Note: the PDK is modified. The flow below ran on ASAP7 with modified .lib files, in which the cells' delays, pin capacitances and power were randomly rescaled. The results are therefore not those of the original ASAP7. The other PDK files (.lef, .gds, wire RC) are unchanged.

$ cat src/rtl/trigger_qualifier.sv
// ============================================================================
// Module   : trigger_qualifier
// Brief    : Selects which synchronized edge pulses are forwarded to the
//            delay stage, using arm/disarm control, a PASS / SINGLE / COUNT
//            mode and a post-fire holdoff window. Keeps saturating counts
//            of forwarded and rejected edges.
// Revision : 1.0 - initial release
// ============================================================================
`default_nettype none

module trigger_qualifier #(
   parameter int CNT_BITS     = 16,
   parameter int HOLDOFF_BITS = 32
) (
   input  logic                    clk,
   input  logic                    rst_n,
   input  logic                    edge_pulse_in,
   input  logic                    arm,
   input  logic                    disarm,
   input  logic                    cfg_update,
   input  logic [1:0]              cfg_mode,
   input  logic [CNT_BITS-1:0]     cfg_skip,
   input  logic [HOLDOFF_BITS-1:0] cfg_holdoff,
   input  logic                    clear_stats,
   output logic                    trig_out,
   output logic                    armed,
   output logic                    done,
   output logic [CNT_BITS-1:0]     fired_count,
   output logic [CNT_BITS-1:0]     dropped_count
);

   typedef enum logic [1:0] {
      S_IDLE    = 2'd0,
      S_ARMED   = 2'd1,
      S_HOLDOFF = 2'd2,
      S_DONE    = 2'd3
   } state_t;

   localparam logic [1:0] C_MODE_PASS   = 2'b00;
   localparam logic [1:0] C_MODE_SINGLE = 2'b01;
   localparam logic [1:0] C_MODE_COUNT  = 2'b10;

   localparam logic [CNT_BITS-1:0]     C_CNT_MAX  = {CNT_BITS{1'b1}};
   localparam logic [CNT_BITS-1:0]     C_CNT_ONE  = {{(CNT_BITS-1){1'b0}}, 1'b1};
   localparam logic [HOLDOFF_BITS-1:0] C_HOLD_ONE = {{(HOLDOFF_BITS-1){1'b0}}, 1'b1};

   state_t                  state_q, state_d;
   logic [1:0]              mode_q;
   logic [CNT_BITS-1:0]     skip_q;
   logic [HOLDOFF_BITS-1:0] holdoff_q;
   logic [CNT_BITS-1:0]     skip_cnt_q, skip_cnt_d;
   logic [HOLDOFF_BITS-1:0] hold_cnt_q, hold_cnt_d;
   logic                    fire_d;
   logic                    drop_d;
   logic                    trig_q;
   logic                    armed_q;
   logic                    done_q;
   logic [CNT_BITS-1:0]     fired_q;
   logic [CNT_BITS-1:0]     dropped_q;

   // Next state and per-cycle fire/drop decision, in control priority order.
   always_comb begin
      state_d    = state_q;
      skip_cnt_d = skip_cnt_q;
      hold_cnt_d = hold_cnt_q;
      fire_d     = 1'b0;
      drop_d     = 1'b0;

      if (cfg_update) begin
         state_d    = S_IDLE;
         skip_cnt_d = '0;
         hold_cnt_d = '0;
         drop_d     = edge_pulse_in;
      end else if (disarm) begin
         state_d = S_IDLE;
         drop_d  = edge_pulse_in;
      end else if (arm && (state_q == S_IDLE || state_q == S_DONE)) begin
         // Arm from IDLE/DONE restarts the skip count; the edge is lost.
         state_d    = S_ARMED;
         skip_cnt_d = '0;
         drop_d     = edge_pulse_in;
      end else begin
         case (state_q)
            S_ARMED: begin
               if (edge_pulse_in) begin
                  case (cfg_mode_eff(mode_q))
                     C_MODE_SINGLE: begin
                        fire_d  = 1'b1;
                        state_d = S_DONE;
                     end
                     C_MODE_COUNT: begin
                        if (skip_cnt_q == skip_q) begin
                           fire_d  = 1'b1;
                           state_d = S_DONE;
                        end else begin
                           drop_d     = 1'b1;
                           skip_cnt_d = skip_cnt_q + C_CNT_ONE;
                        end
                     end
                     default: begin
                        fire_d = 1'b1;
                        if (holdoff_q != '0) begin
                           hold_cnt_d = holdoff_q;
                           state_d    = S_HOLDOFF;
                        end
                     end
                  endcase
               end
            end
            S_HOLDOFF: begin
               // Arm is ignored here; the window always runs to completion.
               drop_d     = edge_pulse_in;
               hold_cnt_d = hold_cnt_q - C_HOLD_ONE;
               if (hold_cnt_q <= C_HOLD_ONE) begin
                  hold_cnt_d = '0;
                  state_d    = S_ARMED;
               end
            end
            default: begin
               drop_d = edge_pulse_in;
            end
         endcase
      end
   end

   // Mode 11 is an unused encoding and behaves as PASS.
   function automatic logic [1:0] cfg_mode_eff(input logic [1:0] m);
      return (m == 2'b11) ? C_MODE_PASS : m;
   endfunction

   // State, shadow configuration and internal counters.
   always_ff @(posedge clk or negedge rst_n) begin
      if (!rst_n) begin
         state_q    <= S_IDLE;
         mode_q     <= C_MODE_PASS;
         skip_q     <= '0;
         holdoff_q  <= '0;
         skip_cnt_q <= '0;
         hold_cnt_q <= '0;
      end else begin
         state_q    <= state_d;
         skip_cnt_q <= skip_cnt_d;
         hold_cnt_q <= hold_cnt_d;
         if (cfg_update) begin
            mode_q    <= cfg_mode;
            skip_q    <= cfg_skip;
            holdoff_q <= cfg_holdoff;
         end
      end
   end

   // Registered outputs and saturating statistics; clear beats increment.
   always_ff @(posedge clk or negedge rst_n) begin
      if (!rst_n) begin
         trig_q    <= 1'b0;
         armed_q   <= 1'b0;
         done_q    <= 1'b0;
         fired_q   <= '0;
         dropped_q <= '0;
      end else begin
         trig_q  <= fire_d;
         armed_q <= (state_d == S_ARMED) || (state_d == S_HOLDOFF);
         done_q  <= (state_d == S_DONE);
         if (clear_stats) begin
            fired_q   <= '0;
            dropped_q <= '0;
         end else begin
            if (fire_d && fired_q != C_CNT_MAX) begin
               fired_q <= fired_q + C_CNT_ONE;
            end
            if (drop_d && dropped_q != C_CNT_MAX) begin
               dropped_q <= dropped_q + C_CNT_ONE;
            end
         end
      end
   end

   assign trig_out      = trig_q;
   assign armed         = armed_q;
   assign done          = done_q;
   assign fired_count   = fired_q;
   assign dropped_count = dropped_q;

endmodule

`default_nettype wire

$ cat config.mk
export PLATFORM = asap7
export DESIGN_NAME = trigger_qualifier
export DESIGN_NICKNAME = d
export VERILOG_FILES = /design/src/rtl/trigger_qualifier.sv
export SDC_FILE = /design/constraint.sdc
export NUM_CORES = 1
export LEC_CHECK = 0
export BUFFER_PORTS_ARGS = -buffer_cell BUFx2_ASAP7_75t_R
export CORE_MARGIN = 1
export CORE_UTILIZATION = 30
export CORNER = TC
export DETAILED_ROUTE_END_ITERATION = 8
export PLACE_DENSITY = 0.48
export SKIP_LAST_GASP = 1
export SLEW_MARGIN = 20
export SYNTH_ARGS = -nofsm -noshare
export SYNTH_HDL_FRONTEND = slang
export SYNTH_SLANG_ARGS = --single-unit
export TC_NLDM_LIB_FILES = /design/modified/asap7sc7p5t_AO_RVT_TT_nldm_211120.lib /design/modified/asap7sc7p5t_INVBUF_RVT_TT_nldm_220122.lib /design/modified/asap7sc7p5t_OA_RVT_TT_nldm_211120.lib /design/modified/asap7sc7p5t_SIMPLE_RVT_TT_nldm_211120.lib /design/modified/asap7sc7p5t_SEQ_RVT_TT_nldm_220123.lib
export TNS_END_PERCENT = 50
$ cat constraint.sdc
# times in ps, capacitances in fF
create_clock -name clk -period 713 [get_ports clk]
set_input_delay 71.3 -clock clk [delete_from_list [all_inputs] [get_ports clk]]
set_output_delay 71.3 -clock clk [all_outputs]
set_load 2 [all_outputs]
$ cat asap7_excerpts/config.mk
# Some lines of asap7/config.mk
# The design's config.mk overrides what is set with ?=.
export DONT_USE_CELLS          = *x1p*_ASAP7* *xp*_ASAP7*
export DONT_USE_CELLS          += SDF* ICG*
export IO_PLACER_H             ?= M4
export IO_PLACER_V             ?= M5
export PLACE_DENSITY ?= 0.60
export MIN_ROUTING_LAYER       ?= M2
export MIN_CLK_ROUTING_LAYER   ?= M4
export MAX_ROUTING_LAYER       ?= M7
$ cat asap7_excerpts/tech.lef
# Some lines of asap7/lef/asap7_tech_1x_201209.lef
LAYER M2
  TYPE ROUTING ;
  DIRECTION HORIZONTAL ;
  WIDTH 0.018 ;
  PITCH 0.045 0.036 ;
END M2
LAYER M3
  TYPE ROUTING ;
  DIRECTION VERTICAL ;
  PITCH 0.036 ;
  WIDTH 0.018 ;
END M3
LAYER M4
  TYPE ROUTING ;
  DIRECTION HORIZONTAL ;
  PITCH 0.048 ;
  WIDTH 0.024 ;
END M4
LAYER M5
  TYPE ROUTING ;
  DIRECTION VERTICAL ;
  PITCH 0.048 ;
  WIDTH 0.024 ;
END M5
LAYER M6
  TYPE ROUTING ;
  DIRECTION HORIZONTAL ;
  PITCH 0.064 ;
  WIDTH 0.032 ;
END M6
LAYER M7
  TYPE ROUTING ;
  DIRECTION VERTICAL ;
  PITCH 0.064 ;
  WIDTH 0.032 ;
  TYPE ROUTING ;
  DIRECTION VERTICAL ;
END M7
# Some lines of asap7/lef/asap7sc7p5t_28_R_1x_220121a.lef
SITE asap7sc7p5t
  CLASS CORE ;
  SIZE 0.054 BY 0.270 ;
END asap7sc7p5t
$ cat asap7_excerpts/setRC.tcl
# Some lines of asap7/setRC.tcl
# kohm/um and fF/um, for estimates until the routed wires are extracted.
set_layer_rc -layer M2 -resistance 4.62311E-02 -capacitance 1.84542E-01
set_layer_rc -layer M3 -resistance 3.63251E-02 -capacitance 1.53955E-01
set_layer_rc -layer M4 -resistance 2.03083E-02 -capacitance 1.89434E-01
set_layer_rc -layer M5 -resistance 1.93005E-02 -capacitance 1.71593E-01
set_layer_rc -layer M6 -resistance 1.18619E-02 -capacitance 1.76146E-01
set_layer_rc -layer M7 -resistance 1.25311E-02 -capacitance 1.47030E-01
set_wire_rc -signal -resistance 3.23151E-02 -capacitance 1.73323E-01
set_wire_rc -clock -resistance 5.13971E-02 -capacitance 1.44549E-01
$ cat asap7_excerpts/modified/cells.lib
/* modified .lib (not the original values) */
/* Excerpt of the modified library that the flow read. It holds, for a selection of cell families,
   the type with the most instances after synthesis of the first run. Some cells of the worst setup
   path after layout of the first run are included. Some of that path's arcs have their delay table,
   with only the index points near the path's slews and loads. Where several tables fit an arc's
   edges, the slowest sets its delay; tables that set no delay on this path are left out. Further
   tables are examples, with their first few index points only. Units and nominal conditions, the
   same in each file, are given once. Other cells, attributes and tables are omitted. */
/* /design/modified/asap7sc7p5t_AO_RVT_TT_nldm_211120.lib (modified) */
library (asap7sc7p5t_AO_RVT_TT_nldm_211120) {
  delay_model : table_lookup;
  capacitive_load_unit (1,ff);
  leakage_power_unit : "1pW";
  time_unit : "1ps";
  voltage_unit : "1V";
  nom_voltage : 0.7;
  lu_table_template (delay_template_7x7_x1) {
    variable_1 : input_net_transition;
    variable_2 : total_output_net_capacitance;
  }
  power_lut_template (power_template_7x7_x1) {
    variable_1 : input_transition_time;
    variable_2 : total_output_net_capacitance;
  }
  cell (AO21x1_ASAP7_75t_R) {
    area : 0.08748;
    leakage_power () {
      value : 163.8;
    }
    pin (Y) {
      direction : output;
      function : "(A1 * A2) + (B)";
      internal_power () {
        related_pin : "B";
        when : "(!A1 * !A2)";
        rise_power (power_template_7x7_x1) {
          index_1 ("5, 10, 20");
          index_2 ("0.72, 1.44");
          values ( \
            "0.119265, 0.124049", \
            "0.114356, 0.11887", \
            "0.109546, 0.11335" \
          );
        }
      }
    }
    pin (A1) {
      direction : input;
      capacitance : 0.539344;
      rise_capacitance : 0.539344;
      fall_capacitance : 0.531055;
    }
    pin (A2) {
      direction : input;
      capacitance : 0.552919;
      rise_capacitance : 0.552919;
      fall_capacitance : 0.552522;
    }
    pin (B) {
      direction : input;
      capacitance : 0.553615;
      rise_capacitance : 0.547575;
      fall_capacitance : 0.553615;
    }
  }
  cell (AOI21x1_ASAP7_75t_R) {
    area : 0.11664;
    pin (Y) {
      direction : output;
      function : "(!A1 * !B) + (!A2 * !B)";
      timing () {
        related_pin : "B";
        timing_sense : negative_unate;
        timing_type : combinational;
        when : "(A1 * !A2)";
        cell_fall (delay_template_7x7_x1) {
          index_1 ("20, 40");
          index_2 ("1.44, 2.88, 5.76");
          values ( \
            "14.2524, 18.528, 26.2298", \
            "18.938, 24.7801, 33.9997" \
          );
        }
      }
    }
    pin (A1) {
      direction : input;
      capacitance : 1.07914;
      rise_capacitance : 1.06587;
      fall_capacitance : 1.07914;
    }
    pin (A2) {
      direction : input;
      capacitance : 0.93439;
      rise_capacitance : 0.93439;
      fall_capacitance : 0.933591;
    }
    pin (B) {
      direction : input;
      capacitance : 1.10034;
      rise_capacitance : 1.10034;
      fall_capacitance : 1.09843;
    }
  }
}
/* /design/modified/asap7sc7p5t_INVBUF_RVT_TT_nldm_220122.lib (modified) */
library (asap7sc7p5t_INVBUF_RVT_TT_nldm_211120) {
  lu_table_template (delay_template_7x7_x1) {
    variable_1 : input_net_transition;
    variable_2 : total_output_net_capacitance;
  }
  cell (BUFx2_ASAP7_75t_R) {
    area : 0.0729;
    leakage_power () {
      value : 91.4054;
    }
    pin (Y) {
      direction : output;
      function : "A";
      timing () {
        related_pin : "A";
        timing_sense : positive_unate;
        timing_type : combinational;
        cell_rise (delay_template_7x7_x1) {
          index_1 ("5, 10, 20");
          index_2 ("1.44, 2.88");
          values ( \
            "22.2808, 26.6431", \
            "24.6197, 28.8903", \
            "28.87, 33.1695" \
          );
        }
      }
    }
    pin (A) {
      direction : input;
      capacitance : 0.662506;
      rise_capacitance : 0.662506;
      fall_capacitance : 0.662445;
    }
  }
  cell (INVx1_ASAP7_75t_R) {
    area : 0.04374;
    leakage_power () {
      value : 35.8112;
    }
    pin (Y) {
      direction : output;
      function : "!A";
      timing () {
        related_pin : "A";
        timing_sense : negative_unate;
        timing_type : combinational;
        cell_rise (delay_template_7x7_x1) {
          index_1 ("5, 10, 20");
          index_2 ("0.72, 1.44");
          values ( \
            "10.0844, 14.3682", \
            "12.7011, 16.9592", \
            "16.9261, 22.2922" \
          );
        }
      }
    }
    pin (A) {
      direction : input;
      capacitance : 0.675722;
      rise_capacitance : 0.675722;
      fall_capacitance : 0.675415;
    }
  }
}
/* /design/modified/asap7sc7p5t_OA_RVT_TT_nldm_211120.lib (modified) */
library (asap7sc7p5t_OA_RVT_TT_nldm_211120) {
  lu_table_template (delay_template_7x7_x1) {
    variable_1 : input_net_transition;
    variable_2 : total_output_net_capacitance;
  }
  cell (OAI21x1_ASAP7_75t_R) {
    area : 0.11664;
    leakage_power () {
      value : 137.283;
    }
    pin (Y) {
      direction : output;
      function : "(!A1 * !A2) + (!B)";
    }
    pin (A1) {
      direction : input;
      capacitance : 1.36825;
      rise_capacitance : 1.36825;
      fall_capacitance : 1.34937;
    }
    pin (A2) {
      direction : input;
      capacitance : 1.17157;
      rise_capacitance : 1.17157;
      fall_capacitance : 1.17148;
    }
    pin (B) {
      direction : input;
      capacitance : 1.53835;
      rise_capacitance : 1.53572;
      fall_capacitance : 1.53835;
    }
  }
  cell (OAI22x1_ASAP7_75t_R) {
    area : 0.1458;
    pin (Y) {
      direction : output;
      function : "(!A1 * !A2) + (!B1 * !B2)";
      timing () {
        related_pin : "A2";
        timing_sense : negative_unate;
        timing_type : combinational;
        when : "(!A1 * B1 * !B2)";
        cell_rise (delay_template_7x7_x1) {
          index_1 ("20, 40, 80");
          index_2 ("0.72, 1.44, 2.88");
          values ( \
            "18.5018, 22.474, 29.8004", \
            "23.7385, 29.1347, 38.0428", \
            "31.2262, 38.1919, 50.0357" \
          );
        }
      }
    }
    pin (A1) {
      direction : input;
      capacitance : 1.31643;
      rise_capacitance : 1.29669;
      fall_capacitance : 1.31643;
    }
    pin (A2) {
      direction : input;
      capacitance : 1.48609;
      rise_capacitance : 1.48609;
      fall_capacitance : 1.48374;
    }
    pin (B1) {
      direction : input;
      capacitance : 1.20386;
      rise_capacitance : 1.20179;
      fall_capacitance : 1.20386;
    }
    pin (B2) {
      direction : input;
      capacitance : 1.3798;
      rise_capacitance : 1.3798;
      fall_capacitance : 1.36075;
    }
  }
}
/* /design/modified/asap7sc7p5t_SIMPLE_RVT_TT_nldm_211120.lib (modified) */
library (asap7sc7p5t_SIMPLE_RVT_TT_nldm_211120) {
  lu_table_template (delay_template_7x7_x1) {
    variable_1 : input_net_transition;
    variable_2 : total_output_net_capacitance;
  }
  power_lut_template (power_template_7x7_x1) {
    variable_1 : input_transition_time;
    variable_2 : total_output_net_capacitance;
  }
  cell (AND2x2_ASAP7_75t_R) {
    area : 0.08748;
    leakage_power () {
      value : 209.7;
    }
    pin (Y) {
      direction : output;
      function : "(A * B)";
      internal_power () {
        related_pin : "B";
        rise_power (power_template_7x7_x1) {
          index_1 ("5, 10, 20");
          index_2 ("1.44, 2.88");
          values ( \
            "0.131323, 0.137268", \
            "0.128786, 0.134666", \
            "0.124217, 0.12763" \
          );
        }
      }
    }
    pin (A) {
      direction : input;
      capacitance : 0.492993;
      rise_capacitance : 0.492993;
      fall_capacitance : 0.479505;
    }
    pin (B) {
      direction : input;
      capacitance : 0.536848;
      rise_capacitance : 0.536546;
      fall_capacitance : 0.536848;
    }
  }
  cell (AND3x4_ASAP7_75t_R) {
    area : 0.20412;
    pin (Y) {
      direction : output;
      function : "(A * B * C)";
      timing () {
        related_pin : "C";
        timing_sense : positive_unate;
        timing_type : combinational;
        cell_rise (delay_template_7x7_x1) {
          index_1 ("20, 40, 80");
          index_2 ("2.88, 5.76, 11.52");
          values ( \
            "53.6853, 60.9405, 73.0195", \
            "59.4267, 66.7369, 78.8123", \
            "67.8323, 75.3996, 87.785" \
          );
        }
      }
    }
    pin (A) {
      direction : input;
      capacitance : 1.01481;
      rise_capacitance : 1.01336;
      fall_capacitance : 1.01481;
    }
    pin (B) {
      direction : input;
      capacitance : 0.9719;
      rise_capacitance : 0.9719;
      fall_capacitance : 0.934699;
    }
    pin (C) {
      direction : input;
      capacitance : 1.00449;
      rise_capacitance : 1.00449;
      fall_capacitance : 0.966206;
    }
  }
  cell (AND4x2_ASAP7_75t_R) {
    area : 0.11664;
    pin (Y) {
      direction : output;
      function : "(A * B * C * D)";
      timing () {
        related_pin : "A";
        timing_sense : positive_unate;
        timing_type : combinational;
        cell_rise (delay_template_7x7_x1) {
          index_1 ("80, 160");
          index_2 ("1.44, 2.88, 5.76, 11.52");
          values ( \
            "88.0172, 96.2849, 109.718, 132.407", \
            "110.49, 119.038, 132.427, 155.119" \
          );
        }
      }
    }
    pin (A) {
      direction : input;
      capacitance : 0.605984;
      rise_capacitance : 0.604997;
      fall_capacitance : 0.605984;
    }
    pin (B) {
      direction : input;
      capacitance : 0.562178;
      rise_capacitance : 0.562178;
      fall_capacitance : 0.551026;
    }
    pin (C) {
      direction : input;
      capacitance : 0.559657;
      rise_capacitance : 0.559657;
      fall_capacitance : 0.547163;
    }
    pin (D) {
      direction : input;
      capacitance : 0.577132;
      rise_capacitance : 0.577132;
      fall_capacitance : 0.564191;
    }
  }
  cell (AND5x2_ASAP7_75t_R) {
    area : 0.2916;
    pin (Y) {
      direction : output;
      function : "(A * B * C * D * E)";
      timing () {
        related_pin : "E";
        timing_sense : positive_unate;
        timing_type : combinational;
        cell_rise (delay_template_7x7_x1) {
          index_1 ("10, 20, 40, 80, 160");
          index_2 ("5.76, 11.52");
          values ( \
            "87.4054, 109.98", \
            "90.6591, 113.235", \
            "95.8602, 118.423", \
            "103.448, 126.247", \
            "113.524, 136.654" \
          );
        }
      }
    }
    pin (A) {
      direction : input;
      capacitance : 1.01736;
      rise_capacitance : 1.01139;
      fall_capacitance : 1.01736;
    }
    pin (B) {
      direction : input;
      capacitance : 0.96795;
      rise_capacitance : 0.96795;
      fall_capacitance : 0.933128;
    }
    pin (C) {
      direction : input;
      capacitance : 0.997374;
      rise_capacitance : 0.997374;
      fall_capacitance : 0.96188;
    }
    pin (D) {
      direction : input;
      capacitance : 0.96657;
      rise_capacitance : 0.96657;
      fall_capacitance : 0.924814;
    }
    pin (E) {
      direction : input;
      capacitance : 0.953633;
      rise_capacitance : 0.953633;
      fall_capacitance : 0.91351;
    }
  }
  cell (NAND2x1_ASAP7_75t_R) {
    area : 0.08748;
    leakage_power () {
      value : 83.0243;
    }
    pin (Y) {
      direction : output;
      function : "(!A) + (!B)";
      timing () {
        related_pin : "A";
        timing_sense : negative_unate;
        timing_type : combinational;
        cell_rise (delay_template_7x7_x1) {
          index_1 ("5, 10");
          index_2 ("0.72, 1.44");
          values ( \
            "14.943, 19.2115", \
            "17.4132, 21.8218" \
          );
        }
      }
    }
    pin (A) {
      direction : input;
      capacitance : 0.980281;
      rise_capacitance : 0.980281;
      fall_capacitance : 0.944431;
    }
    pin (B) {
      direction : input;
      capacitance : 0.980428;
      rise_capacitance : 0.978955;
      fall_capacitance : 0.980428;
    }
  }
  cell (NOR2x1_ASAP7_75t_R) {
    area : 0.08748;
    leakage_power () {
      value : 96.0135;
    }
    pin (Y) {
      direction : output;
      function : "(!A * !B)";
      timing () {
        related_pin : "A";
        timing_sense : negative_unate;
        timing_type : combinational;
        cell_rise (delay_template_7x7_x1) {
          index_1 ("5, 10, 20");
          index_2 ("0.72, 1.44, 2.88");
          values ( \
            "8.9263, 11.6247, 16.9406", \
            "10.3724, 13.0921, 18.4357", \
            "12.6685, 15.6948, 21.067" \
          );
        }
      }
    }
    pin (A) {
      direction : input;
      capacitance : 0.971319;
      rise_capacitance : 0.934831;
      fall_capacitance : 0.971319;
    }
    pin (B) {
      direction : input;
      capacitance : 0.986665;
      rise_capacitance : 0.986665;
      fall_capacitance : 0.984269;
    }
  }
  cell (OR3x1_ASAP7_75t_R) {
    area : 0.08748;
    leakage_power () {
      value : 71.1263;
    }
    pin (Y) {
      direction : output;
      function : "(A) + (B) + (C)";
      timing () {
        related_pin : "A";
        timing_sense : positive_unate;
        timing_type : combinational;
        cell_rise (delay_template_7x7_x1) {
          index_1 ("5, 10, 20");
          index_2 ("0.72, 1.44");
          values ( \
            "14.103, 17.3469", \
            "15.8792, 19.117", \
            "18.9267, 22.1723" \
          );
        }
      }
    }
    pin (A) {
      direction : input;
      capacitance : 0.65066;
      rise_capacitance : 0.65066;
      fall_capacitance : 0.648353;
    }
    pin (B) {
      direction : input;
      capacitance : 0.608368;
      rise_capacitance : 0.595917;
      fall_capacitance : 0.608368;
    }
    pin (C) {
      direction : input;
      capacitance : 0.608683;
      rise_capacitance : 0.59507;
      fall_capacitance : 0.608683;
    }
  }
  cell (TIEHIx1_ASAP7_75t_R) {
    area : 0.04374;
    leakage_power () {
      value : 1.12235;
    }
    pin (H) {
      direction : output;
      function : "1";
    }
  }
  cell (XNOR2x2_ASAP7_75t_R) {
    area : 0.16038;
    leakage_power () {
      value : 208.153;
    }
    pin (Y) {
      direction : output;
      function : "(A * B) + (!A * !B)";
      timing () {
        related_pin : "A";
        timing_sense : positive_unate;
        timing_type : combinational;
        when : "B";
        cell_rise (delay_template_7x7_x1) {
          index_1 ("5, 10, 20");
          index_2 ("1.44, 2.88, 5.76");
          values ( \
            "31.0583, 36.2998, 45.3012", \
            "32.6959, 37.9367, 46.9399", \
            "35.8844, 41.1079, 50.0775" \
          );
        }
      }
    }
    pin (A) {
      direction : input;
      capacitance : 1.0991;
      rise_capacitance : 1.09428;
      fall_capacitance : 1.0991;
    }
    pin (B) {
      direction : input;
      capacitance : 1.06259;
      rise_capacitance : 1.06259;
      fall_capacitance : 0.94442;
    }
  }
}
/* /design/modified/asap7sc7p5t_SEQ_RVT_TT_nldm_220123.lib (modified) */
library (asap7sc7p5t_SEQ_RVT_TT_nldm_220123) {
  lu_table_template (delay_template_7x7) {
    variable_1 : input_net_transition;
    variable_2 : total_output_net_capacitance;
  }
  power_lut_template (passive_power_template_7x1) {
    variable_1 : input_transition_time;
  }
  cell (DFFASRHQNx1_ASAP7_75t_R) {
    area : 0.37908;
    leakage_power () {
      value : 302.983;
    }
    pin (QN) {
      direction : output;
      function : "IQN";
      timing () {
        related_pin : "CLK";
        timing_sense : non_unate;
        timing_type : rising_edge;
        cell_rise (delay_template_7x7) {
          index_1 ("20, 40, 80");
          index_2 ("2.88, 5.76");
          values ( \
            "113.552, 136.399", \
            "122.582, 145.436", \
            "135.384, 158.238" \
          );
        }
      }
    }
    pin (CLK) {
      direction : input;
      capacitance : 0.555479;
      rise_capacitance : 0.555479;
      fall_capacitance : 0.553315;
      internal_power () {
        when : "(!D * !RESETN * !SETN * !QN)";
        rise_power (passive_power_template_7x1) {
          index_1 ("5, 10, 20");
          values ( \
            "0.226962, 0.224492, 0.220344" \
          );
        }
      }
    }
    pin (D) {
      direction : input;
      capacitance : 0.674015;
      rise_capacitance : 0.674015;
      fall_capacitance : 0.670506;
    }
    pin (RESETN) {
      direction : input;
      capacitance : 0.887748;
      rise_capacitance : 0.887748;
      fall_capacitance : 0.884789;
    }
    pin (SETN) {
      direction : input;
      capacitance : 1.29534;
      rise_capacitance : 1.29269;
      fall_capacitance : 1.29534;
    }
    ff (IQN,IQNN) {
      clear : "!SETN";
      clocked_on : "CLK";
      next_state : "!D";
      preset : "!RESETN";
    }
  }
}
# results with the modified .lib
Yosys cells after proc, flatten, opt, wreduce, memory -nomap -nowiden:

Index checks and enable logic that the tools add are counted.

* register bits: 135
* input port bits: 57
* output and inout port bits: 35
* word-level logic and storage cells: 93

* add/sub/neg operators: 4
* order comparisons: 1
* equality and inequality tests: 18
* muxes and demuxes: 43
* reductions and logical operators: 16

Operators by type and width (count)
* $mux 32: 7
* $mux 16: 11
* $pmux 32 s2: 1
* $add 16x1->16 const B: 3
* $le 32x1->1 const B: 1
* $ne 16x16->1 const B: 2
* $reduce_bool 32->1: 1
* $sub 32x1->32 const B: 1
* $eq 16x16->1: 1
* $mux 2: 8
* $mux 1: 14
* $eq 2x2->1 const B: 6
* $ne 3x3->1 const B: 4
* $reduce_bool 3->1: 4
* $pmux 2 s2: 2
* $eq 2x1->1 const B: 3
* $reduce_and 6->1: 1
* $reduce_and 5->1: 1
* $reduce_bool 2->1: 2
* $logic_and 1x1->1: 3
* $logic_not 2->1: 1
* $logic_or 1x1->1: 2
* $ne 2x1->1 const B: 1
* $ne 2x2->1 const B: 1
* $reduce_or 2->1: 1

Logic depth before layout (Yosys ltp):

Gate-level depths: netlist of the first run.

* depth in word-level cells: 12
* gate-level depth with buffers: 10
* gate-level depth less buffers: 8

Worst setup path before layout of the first run:

No wires, ideal clock.

* kind: reg-to-reg
* start point: register hold_cnt_q[0]
* end point: register hold_cnt_q[24]
* setup time: 36.5 ps
* arrival: 560.0 ps
* data required time: 676.5 ps
* slack: 116.5 ps
* stages on the path, launching flop included: 8
* period minus slack after synthesis: 596.5 ps
* cell sequence: DFFASRHQNx1 > AND4x2 > AND5x2 > AND3x4 > AND3x4 > AND5x2 > AOI21x1 > OAI22x1

* word-level cells in the longest chain between the ends: 6

Ends and longest elaborated chain
* start: declaration: line 52 `logic [HOLDOFF_BITS-1:0] hold_cnt_q, hold_cnt_d;`
* start signal: assignment: line 143 `hold_cnt_q <= hold_cnt_d;`
* $sub 32x1->32 or $le 32x1->1 (tied branches): line 113, 114
* $mux 32 *: line 114 `if (hold_cnt_q <= C_HOLD_ONE) begin`
* $pmux 32 s2 *: line 83 `case (state_q)`
* $mux 32 *: line 77 `end else if (arm && (state_q == S_IDLE || state_q == S_DONE)) begin`
* $mux 32 *: line 74 `end else if (disarm) begin`
* $mux 32 *: line 69 `if (cfg_update) begin`

Every way passes the cells marked *; elsewhere a longest branch is shown, timed or not. The select of a mux whose other input is x is not followed.
A chain may end at the register's enable or synchronous reset.

Final worst setup path of the first run:

Same ends and word-level chain as after synthesis.

The excerpt's cells in the synthesized netlist of the first run:

Cells by type
* DFFASRHQNx1: count 135, area 51.176 um2
* AO21x1: count 99, area 8.661 um2
* INVx1: count 90, area 3.937 um2
* AND2x2: count 56, area 4.899 um2
* NOR2x1: count 34, area 2.974 um2
* BUFx2: count 27, area 1.968 um2
* OR3x1: count 26, area 2.274 um2
* XNOR2x2: count 25, area 4.010 um2
* OAI21x1: count 25, area 2.916 um2
* AOI21x1: count 23, area 2.683 um2
* NAND2x1: count 15, area 1.312 um2
* OAI22x1: count 10, area 1.458 um2
* AND4x2: count 5, area 0.583 um2
* AND3x4: count 4, area 0.816 um2
* AND5x2: count 2, area 0.583 um2
* TIEHIx1: count 1, area 0.044 um2
* types not in the excerpt (24): count 176, area 19.318 um2
* total: count 753, area 109.612 um2

Worst setup path after layout of the first run, arc by arc:

Extracted parasitics: loads include the wires, and delays are computed at the effective capacitance, not at the whole load.

* kind: reg-to-reg
* launch clock arrival: 124.9 ps

Arcs
* DFFASRHQNx1: pins CLK to QN, transitions rise to rise, input wire delay 0.0 ps, input slew 22.3 ps, load capacitance 5.50 fF, cell delay 134.9 ps, arrival at the output 259.8 ps
* AND4x2: pins A to Y, transitions rise to rise, input wire delay 1.1 ps, input slew 101.9 ps, load capacitance 5.40 fF, cell delay 114.1 ps, arrival at the output 375.0 ps
* AND5x2: pins E to Y, transitions rise to rise, input wire delay 0.3 ps, input slew 62.5 ps, load capacitance 2.20 fF, cell delay 86.1 ps, arrival at the output 461.3 ps
* AND3x4: pins C to Y, transitions rise to rise, input wire delay 0.1 ps, input slew 35.9 ps, load capacitance 10.10 fF, cell delay 73.7 ps, arrival at the output 535.1 ps
* AND3x4: pins C to Y, transitions rise to rise, input wire delay 2.4 ps, input slew 57.2 ps, load capacitance 5.76 fF, cell delay 70.3 ps, arrival at the output 607.8 ps
* AND5x2: pins E to Y, transitions rise to rise, input wire delay 0.4 ps, input slew 38.2 ps, load capacitance 1.20 fF, cell delay 77.5 ps, arrival at the output 685.7 ps
* AOI21x1: pins B to Y, transitions rise to fall, input wire delay 0.1 ps, input slew 29.0 ps, load capacitance 1.57 fF, cell delay 16.8 ps, arrival at the output 702.6 ps
* OAI22x1: pins A2 to Y, transitions fall to rise, input wire delay 0.1 ps, input slew 37.7 ps, load capacitance 0.76 fF, cell delay 23.4 ps, arrival at the output 726.1 ps

* arrival: 726.2 ps
* data required time: 802.7 ps
* slack: 76.6 ps

# results with the modified .lib
==> results.toml, run 1 <==
[clock_network]
cts.sinks = 135
ctsHtreeMaxLevel = 4
holdBufCountCts = 85
post-cts-setup-buffers = 0
cts-root-buf = "BUFx4"
clk_latency_ps = 128
cts_tree = "built"
numCtsBuffers = 17
path_clk_slew_ps = 22
clock_tree.buffer_depth = 2

[cells_and_area]
fin_util_pct = 37.76
final_cell_mix = "BUFx2 (181), DFFASRHQNx1 (135), TIEHIx1 (135)"
layout_commonest_cell = "BUFx2"
nets = 1119
insertedDiodeCount = 0
fin_cells = 1215
area_growth_pct = 24.10
drive_above_1_share_pct = 33.95

[worst_setup_path]
reg2regPathDepth = 7
required_ps = 803
critical_path_arrival_ps = 726
crit_fanout = 13
cp-end-kind = "flop"
critPathLaunchType = "flop"
criticalPathCategory = "reg2reg"

[place]
io_buffers = 91
place_hpwl_um = 1801
dp_cells = 1093
place_congestion = 0.5518

[grt]
globalRouteOverflowTotal = 0
grt_pass1_vias = 7657
grt_pass1_wl_um = 4036
grt_max_degree = 85
grt_usage_pct = 7.079

[synthesis]
yosys_warnings = 1
yosys.area.top_type_share_pct = 46.69
ys_seq_area_share_pct = 46.69
ys_types = 40
syn_inst = 753
yosys.area.top_type = "DFFASRHQNx1"
async_reset_ff_share_pct = 100.0
avgSynthCellArea_um2 = 0.1456
synth_area_leaders = "DFFASRHQNx1 (47%), AO21x1 (7.9%), AND2x2 (4.5%)"
ys_ff_latch = 135
syn_area_um2 = 109.6
ys.flop_type = "DFFASRHQNx1"

[detailed_routing]
wl_um = 2583
drt_iter0_drc = 280
vias = 8246
drc = 0
via_per_inst = 6.787
ant_nets = 0
first_pass_iters = 4
wl_per_cell_um = 2.126

[timing]
maxSlewHeadroom_pct = 31.36
tightest_slew_ps = 219.6
hold_ws_ps = 7.580
fin_crit_sh_pct = 89.26
fin_skew_ps = 9.675
finalSetupViolCount = 0
fmax_mhz = 1571
hold_viol = 0
period_minus_slack_ps = 636.4
drv_slew = 0
rsz0062_at_grt = "false"
fin_setup_tns_ps = 0

[die]
die_area_um2 = 445.8
dieWidth_um = 21.11
pin_count = 92
fp.coreArea_um2 = 360.3
start_util_pct = 30.42
die_h_um = 21.11
rows = 70

[worst_hold_path]
min_path_type = "in2reg"
min_path_cells = 4

[outcome]
status = "finished clean"

[pwr]
powerDensity_nw_per_um2 = 3686
ir_drop_uv = 1647
p_total_uw = 501.4
leakage_uw = 0.09553

[job]
maxCapViolCount = 0
[cell families (layout without fill, tap and decap cells)]
logic type      count (synthesis)  count (layout)  synth area share, %
xor+xnor                       26              26                3.804
flops                         135             135                46.69
other cells                     1             135              0.03990
buf+inv                       127             315                6.345
compound gates                227             227                22.27
simple gates                  237             237                20.86
[report_power, final]
group	switching, µW	total (µW)	leakage (µW)	internal, µW
combinational	51.9	96.4	0.0686	44.5
clock	110	251	0.00470	141
sequential	14.1	154	0.0222	140
total	176	501	0.0955	325
[cell type report]
cell class	count	area, µm²
Clock buffer	22	4.112
Clock inverter	10	0.8165
Fill cell	1824	224.2
Inverter	91	4.010
Multi-Input combinational cell	490	51.44
Sequential cell	135	51.18
Tap cell	140	4.082
Tie cell	135	5.905
Timing Repair Buffer	192	14.49
[critical path: stages, from the launching register on]
cell and delay [ps]:
DFFASRHQNx1 135, AND4x2 114, AND5x2 86, AND3x4 74
AND3x4 70, AND5x2 77, AOI21x1 17, OAI22x1 23
[final timing paths]
path	from	to	slack (ps)
max in group asynchronous	rst_n	fired_count[15]	610
min reg2reg	hold_cnt_q[3]	hold_cnt_q[3]	101
min	cfg_skip[5]	skip_q[5]	8
max	hold_cnt_q[0]	hold_cnt_q[24]	77
max reg2reg	hold_cnt_q[0]	hold_cnt_q[24]	77
min in group asynchronous	rst_n	skip_q[8]	13
[registers in the layout (all words and copies together) (netlist names)]
register       cells
state_q            2
skip_cnt_q        16
dropped_count     16
holdoff_q         32
armed              1
skip_q            16
hold_cnt_q        32
fired_count       16
mode_q             2
done               1
trig_out           1
[metrics by stage]
stage               setup WS (ps)  instance area (µm²)
floorplan                   116.5                115.5
global placement            88.33                124.4
detailed placement          87.12                124.4
CTS                         78.61                135.7
global route                62.09                136.0
finish                      76.58                136.0
[cell usage after synthesis (all sizes together), types with 2 or more instances]
cell / count
DFFASRHQN: 135
AO21: 99
INV: 91
AND2: 56
BUF: 36
AND3: 35
NOR2: 34
AND4: 28
OR3: 26
OAI21: 25
XNOR2: 25
AOI21: 23
OA211: 16
OA21: 16
AO32: 15
NAND2: 15
OR4: 15
AO22: 12
AND5: 11
OAI22: 10
OR2: 10
OR5: 5
AOI22: 4
AOI221: 2
OA22: 2
[metal layers]
layer	track usage [%]	wire (µm)
M7	0	0
M6	0	0
M5	1.881	68
M4	2.065	152
M3	13.52	1229
M2	17.23	1133
Note: power is estimated with default switching activity, not from simulation.
==> run 2: changes to the inputs <==
- CORE_ASPECT_RATIO: default -> 1.1
# results with the modified .lib
==> run 2 against run 1 <==
Sequential power barely moved. Die area hardly changed. Register-to-register slack worse by 6 ps. Largest power group unchanged.
==> results.toml, run 2 (synthesized netlist as in run 1, its figures left out) <==
[outcome]
status = "finished clean"

[cells_and_area]
stdcell_area_um2 = 137.2
drive_above_1_share_pct = 33.95
reg.largest.list = "hold_cnt_q: 32 flops, holdoff_q: 32 flops"
layout_commonest_cell = "BUFx2"
final_cell_mix = "BUFx2 (179), DFFASRHQNx1 (135), TIEHIx1 (135)"
nets = 1119
insertedDiodeCount = 0
fin_util_pct = 38.26
fin_cells = 1221
area_growth_pct = 25.21

[pwr]
ir_drop_uv = 1730
switching_share_pct = 31.14
powerDensity_nw_per_um2 = 3975
combPwrFrac_pct = 17.5
leakage_uw = 0.09671
p_clk_share_pct = 54.1
p_switching_uw = 169.9
p_int_uw = 375.5
seqPwrFrac_pct = 28.3

[clock_network]
numCtsBuffers = 17
post-cts-setup-buffers = 0
holdBufCountCts = 77
path_clk_slew_ps = 24
clk_latency_ps = 126
cts-root-buf = "BUFx4"
ctsHtreeMaxLevel = 4
cts.sinks = 135
cts_tree = "built"
clock_tree.buffer_depth = 2

[worst_setup_path]
crit_fanout = 17
reg2regPathDepth = 8
critPathLaunchType = "flop"
r2r-end = "hold_cnt_q[15]"
critical_path_arrival_ps = 751
r2r_slack_ps = 70
required_ps = 821
cp-end-kind = "flop"
criticalPathCategory = "reg2reg"
reg2reg_from = "hold_cnt_q[23]"

[timing]
setup_slack_ps = 70.25
rsz0062_at_grt = "false"
drv_slew = 0
finalSetupViolCount = 0
fin_crit_sh_pct = 90.15
fmax_mhz = 1556
hold_viol = 0
maxSlewHeadroom_pct = 21.66
fin_setup_tns_ps = 0
fin_skew_ps = 8.198
period_minus_slack_ps = 642.8
tightest_slew_ps = 250.7

[detailed_routing]
drt-m2-wl_um = 1058
ant_nets = 0
wl_um = 2576
dr_wl_m3_um = 1290
vias = 8224
wl_per_cell_um = 2.110
drc = 0
first_pass_iters = 4
via_per_inst = 6.735
wl_m4_um = 153
drt_iter0_drc = 201

[worst_hold_path]
min_to = "state_q[1]"
min_path_cells = 5
min_path_type = "in2reg"
hold_start = "arm"

[grt]
globalRouteOverflowTotal = 0
grt_pass1_vias = 7480
grt_usage_pct = 7.105
grt_max_degree = 73
grt_pass1_wl_um = 3987

[die]
die_area_um2 = 445.9
die_h_um = 22.05
fp.coreArea_um2 = 358.7
start_util_pct = 30.56
pin_count = 92
rows = 73
dieWidth_um = 20.23

[place]
dp_slack_ps = 77.38
place_congestion = 0.5364
dp_cells = 1102
io_buffers = 91
place_hpwl_um = 1833
placed_area_um2 = 124.8

[job]
maxCapViolCount = 0
==> run 2: changes by cell type in the layout (fill, tap and decap cells not counted), sizes merged <==
cell,previous run,this run
BUF,214,223
INV,101,92
==> run 2: metal layers <==
metal	share of wire, %	up-vias	track usage [%]
M1	-	3132	-
M2	41	4693	16.33
M3	50	331	14.42
M4	5.9	68	1.899
M5	2.8	0	2.016
M6	0	0	0
M7	0	-	0
==> run 2: worst max-delay path by stage <==
stage | startpoint | end | slack (ps) | cells past startpoint
after floorplan | hold_cnt_q[0] | hold_cnt_q[24] | 117 | 7
after global placement | hold_cnt_q[23] | hold_cnt_q[15] | 88 | 8
after detailed placement | hold_cnt_q[23] | hold_cnt_q[15] | 77 | 8
after CTS | hold_cnt_q[23] | hold_cnt_q[15] | 72 | 8
after global routing | hold_cnt_q[23] | hold_cnt_q[15] | 49 | 8
final | hold_cnt_q[23] | hold_cnt_q[15] | 70 | 8
==> run 2: area by class of cell <==
type / count / area (µm²)
flip-flops and latches: 135 / 51.18
inverters: 91 / 4.010
clock buffers: 31 / 5.905
tie cells: 135 / 5.905
well taps: 146 / 4.257
fillers: 1813 / 221.4
clock inverters: 1 / 0.07290
repair buffers: 192 / 14.48
multi-input cells: 490 / 51.44
==> run 2: worst max-delay path: stages (launching register included) <==
cell and delay, ps:
DFFASRHQNx1 124, AND5x1 101, AND4x1 91, AND4x2 99, NOR2x1 50, BUFx3 63, AND3x1 49, AOI21x1 20
OAI22x1 22
==> run 2: power by group through the flow <==
stage / Sequential [µW] / Combinational, µW / Clock (µW)
2_1_floorplan: 157 / 66.4 / 0
3_3_place_gp: 158 / 86.7 / 0
3_5_place_dp: 158 / 86.7 / 0
4_1_cts: 155 / 95.3 / 300
5_1_grt: 156 / 101 / 308
6_report: 155 / 95.7 / 295
==> run 2: per-stage QoR <==
| step | hold WS (ps) | power [µW] |
|---|---|---|
| floorplan | 37.02 | 223.1 |
| global placement | 86.92 | 245.2 |
| detailed placement | 88.54 | 245.1 |
| CTS | 0.2735 | 550.2 |
| global route | 0.04638 | 564.6 |
| finish | 5.963 | 545.5 |
==> run 3: changes to the inputs <==
- clock period: 713 -> 760 ps (I/O delays scaled with it)
# results with the modified .lib
==> run 3 against run 2 <==
Register-to-register slack gained 22 ps. Clock-buffer cell count decreased by 4. Critical path type unchanged. First-iteration DRC count is 4.5% lower. Worst hold slack better by 1.3 ps. Utilization decreased by 0.21 points. Clock skew increased by 0.056 ps. Setup slack improved by 22 ps. Critical path depth is 1 lower. Combinational power is 8.8% lower. Via count about the same.
==> results.toml, run 3 (synthesized netlist as in run 1, its figures left out) <==
[cells_and_area]
nets = 1105
area_growth_pct = 24.51
layout_commonest_cell = "BUFx2"
reg.largest.list = "hold_cnt_q: 32 flops, holdoff_q: 32 flops"
n_fill_cell = 1854
final_cell_mix = "BUFx2 (166), DFFASRHQNx1 (135), TIEHIx1 (135)"
insertedDiodeCount = 0
drive_above_1_share_pct = 33.08

[pwr]
ir_drop_uv = 1556
leakage_uw = 0.09616
combPwrFrac_pct = 17.0
powerDensity_nw_per_um2 = 3771
p_clk_share_pct = 54.7
seqPwrFrac_pct = 28.3
p_total_uw = 514.7
p_switching_uw = 164.2
switching_share_pct = 31.90
p_int_uw = 350.4

[detailed_routing]
vias = 8225
first_pass_iters = 3
drc = 0
via_per_inst = 6.814
wl_per_cell_um = 2.129
wl_um = 2570
ant_nets = 0
drt_iter0_drc = 192

[die]
dieWidth_um = 20.23
pin_count = 92
die_h_um = 22.05
fp.coreArea_um2 = 358.7
rows = 73
die_area_um2 = 445.9
start_util_pct = 30.56

[worst_setup_path]
critical_path_arrival_ps = 756
critPathLaunchType = "flop"
cp-end-kind = "flop"
required_ps = 848
criticalPathCategory = "reg2reg"
crit_fanout = 13

[clock_network]
numCtsBuffers = 17
clock_tree.buffer_depth = 2
cts_tree = "built"
clk_latency_ps = 126
cts-root-buf = "BUFx4"
ctsHtreeMaxLevel = 4
post-cts-setup-buffers = 0
cts.sinks = 135
path_clk_slew_ps = 23

[timing]
fin_skew_ps = 8.254
fmax_mhz = 1497
finalSetupViolCount = 0
fin_setup_tns_ps = 0
tightest_slew_ps = 303.0
maxSlewHeadroom_pct = 5.326
hold_viol = 0
period_minus_slack_ps = 668.2
fin_crit_sh_pct = 87.92
drv_slew = 0
rsz0062_at_grt = "false"

[place]
place_congestion = 0.5433
io_buffers = 91
place_hpwl_um = 1814

[job]
maxCapViolCount = 0

[grt]
globalRouteOverflowTotal = 0
grt_pass1_wl_um = 4032
grt_max_degree = 70
grt_pass1_vias = 7625
grt_usage_pct = 7.145

[worst_hold_path]
min_path_type = "in2reg"

[outcome]
status = "finished clean"
run 3: power groups by stage:
stage / Combinational (µW) / Sequential, µW / Clock (µW)
4_1_cts: 87.0 / 146 / 286
5_1_grt: 92.5 / 147 / 293
3_5_place_dp: 79.3 / 149 / 0
3_3_place_gp: 79.2 / 149 / 0
6_report: 87.3 / 146 / 282
2_1_floorplan: 62.3 / 147 / 0
run 3: worst max-delay path, cell delays in order, from the launching register on:
cell	delay [ps]
DFFASRHQNx1	132
AND4x2	113
AND5x2	108
AND3x4	85
AND3x4	69
AND5x2	77
AOI21x1	17
OAI22x1	24
run 3: layer usage:
metal	track usage [%]	vias up	wire [µm]
M6	0	0	0
M3	14.72	314	1293
M5	1.988	0	64
M7	0	-	0
M1	-	3104	-
M4	1.741	57	149
M2	16.35	4750	1062
run 3: final timing paths:
| path | start | to | slack, ps | depth (start not counted) |
|---|---|---|---|---|
| max in group asynchronous | rst_n | trig_out | 619 | 5 |
| setup / recovery | hold_cnt_q[0] | hold_cnt_q[24] | 92 | 7 |
| setup reg to reg | hold_cnt_q[0] | hold_cnt_q[24] | 92 | 7 |
| hold / removal | clear_stats | fired_count[14] | 7 | 3 |
| min in group asynchronous | rst_n | holdoff_q[10] | 16 | 5 |
| hold reg to reg | skip_cnt_q[14] | skip_cnt_q[14] | 100 | 1 |
run 3: repair_timing:
item | in CTS | in global routing
hold endpoints to repair | 121 | 3
hold buffers | 76 | 2
setup endpoints to repair | 0 | 0
run 3: per-stage QoR:
| stage | util (%) | cell area [µm²] | std cells | hold slack, ps | worst slack [ps] |
|---|---|---|---|---|---|
| after floorplan | - | 115.5 | 887 | 41.72 | 163.5 |
| after global placement | 34.61 | 124.1 | 1095 | 100.7 | 114.9 |
| after detailed placement | 34.61 | 124.1 | 1095 | 97.23 | 107.6 |
| after CTS | 37.89 | 135.9 | 1203 | 0.03478 | 96.23 |
| after global routing | 38.05 | 136.5 | 1207 | 1.393 | 80.16 |
| final | 38.05 | 136.5 | 1207 | 7.273 | 91.84 |
run 3: area by class of cell:
class	instances	area, µm²	share of cell area, %
multi-input cells	490	51.44	37.69
flip-flops and latches	135	51.18	37.50
repair buffers	178	13.59	9.956
tie cells	135	5.905	4.326
clock buffers	27	5.701	4.177
well taps	146	4.257	3.119
inverters	91	4.010	2.938
clock inverters	5	0.4082	0.2991
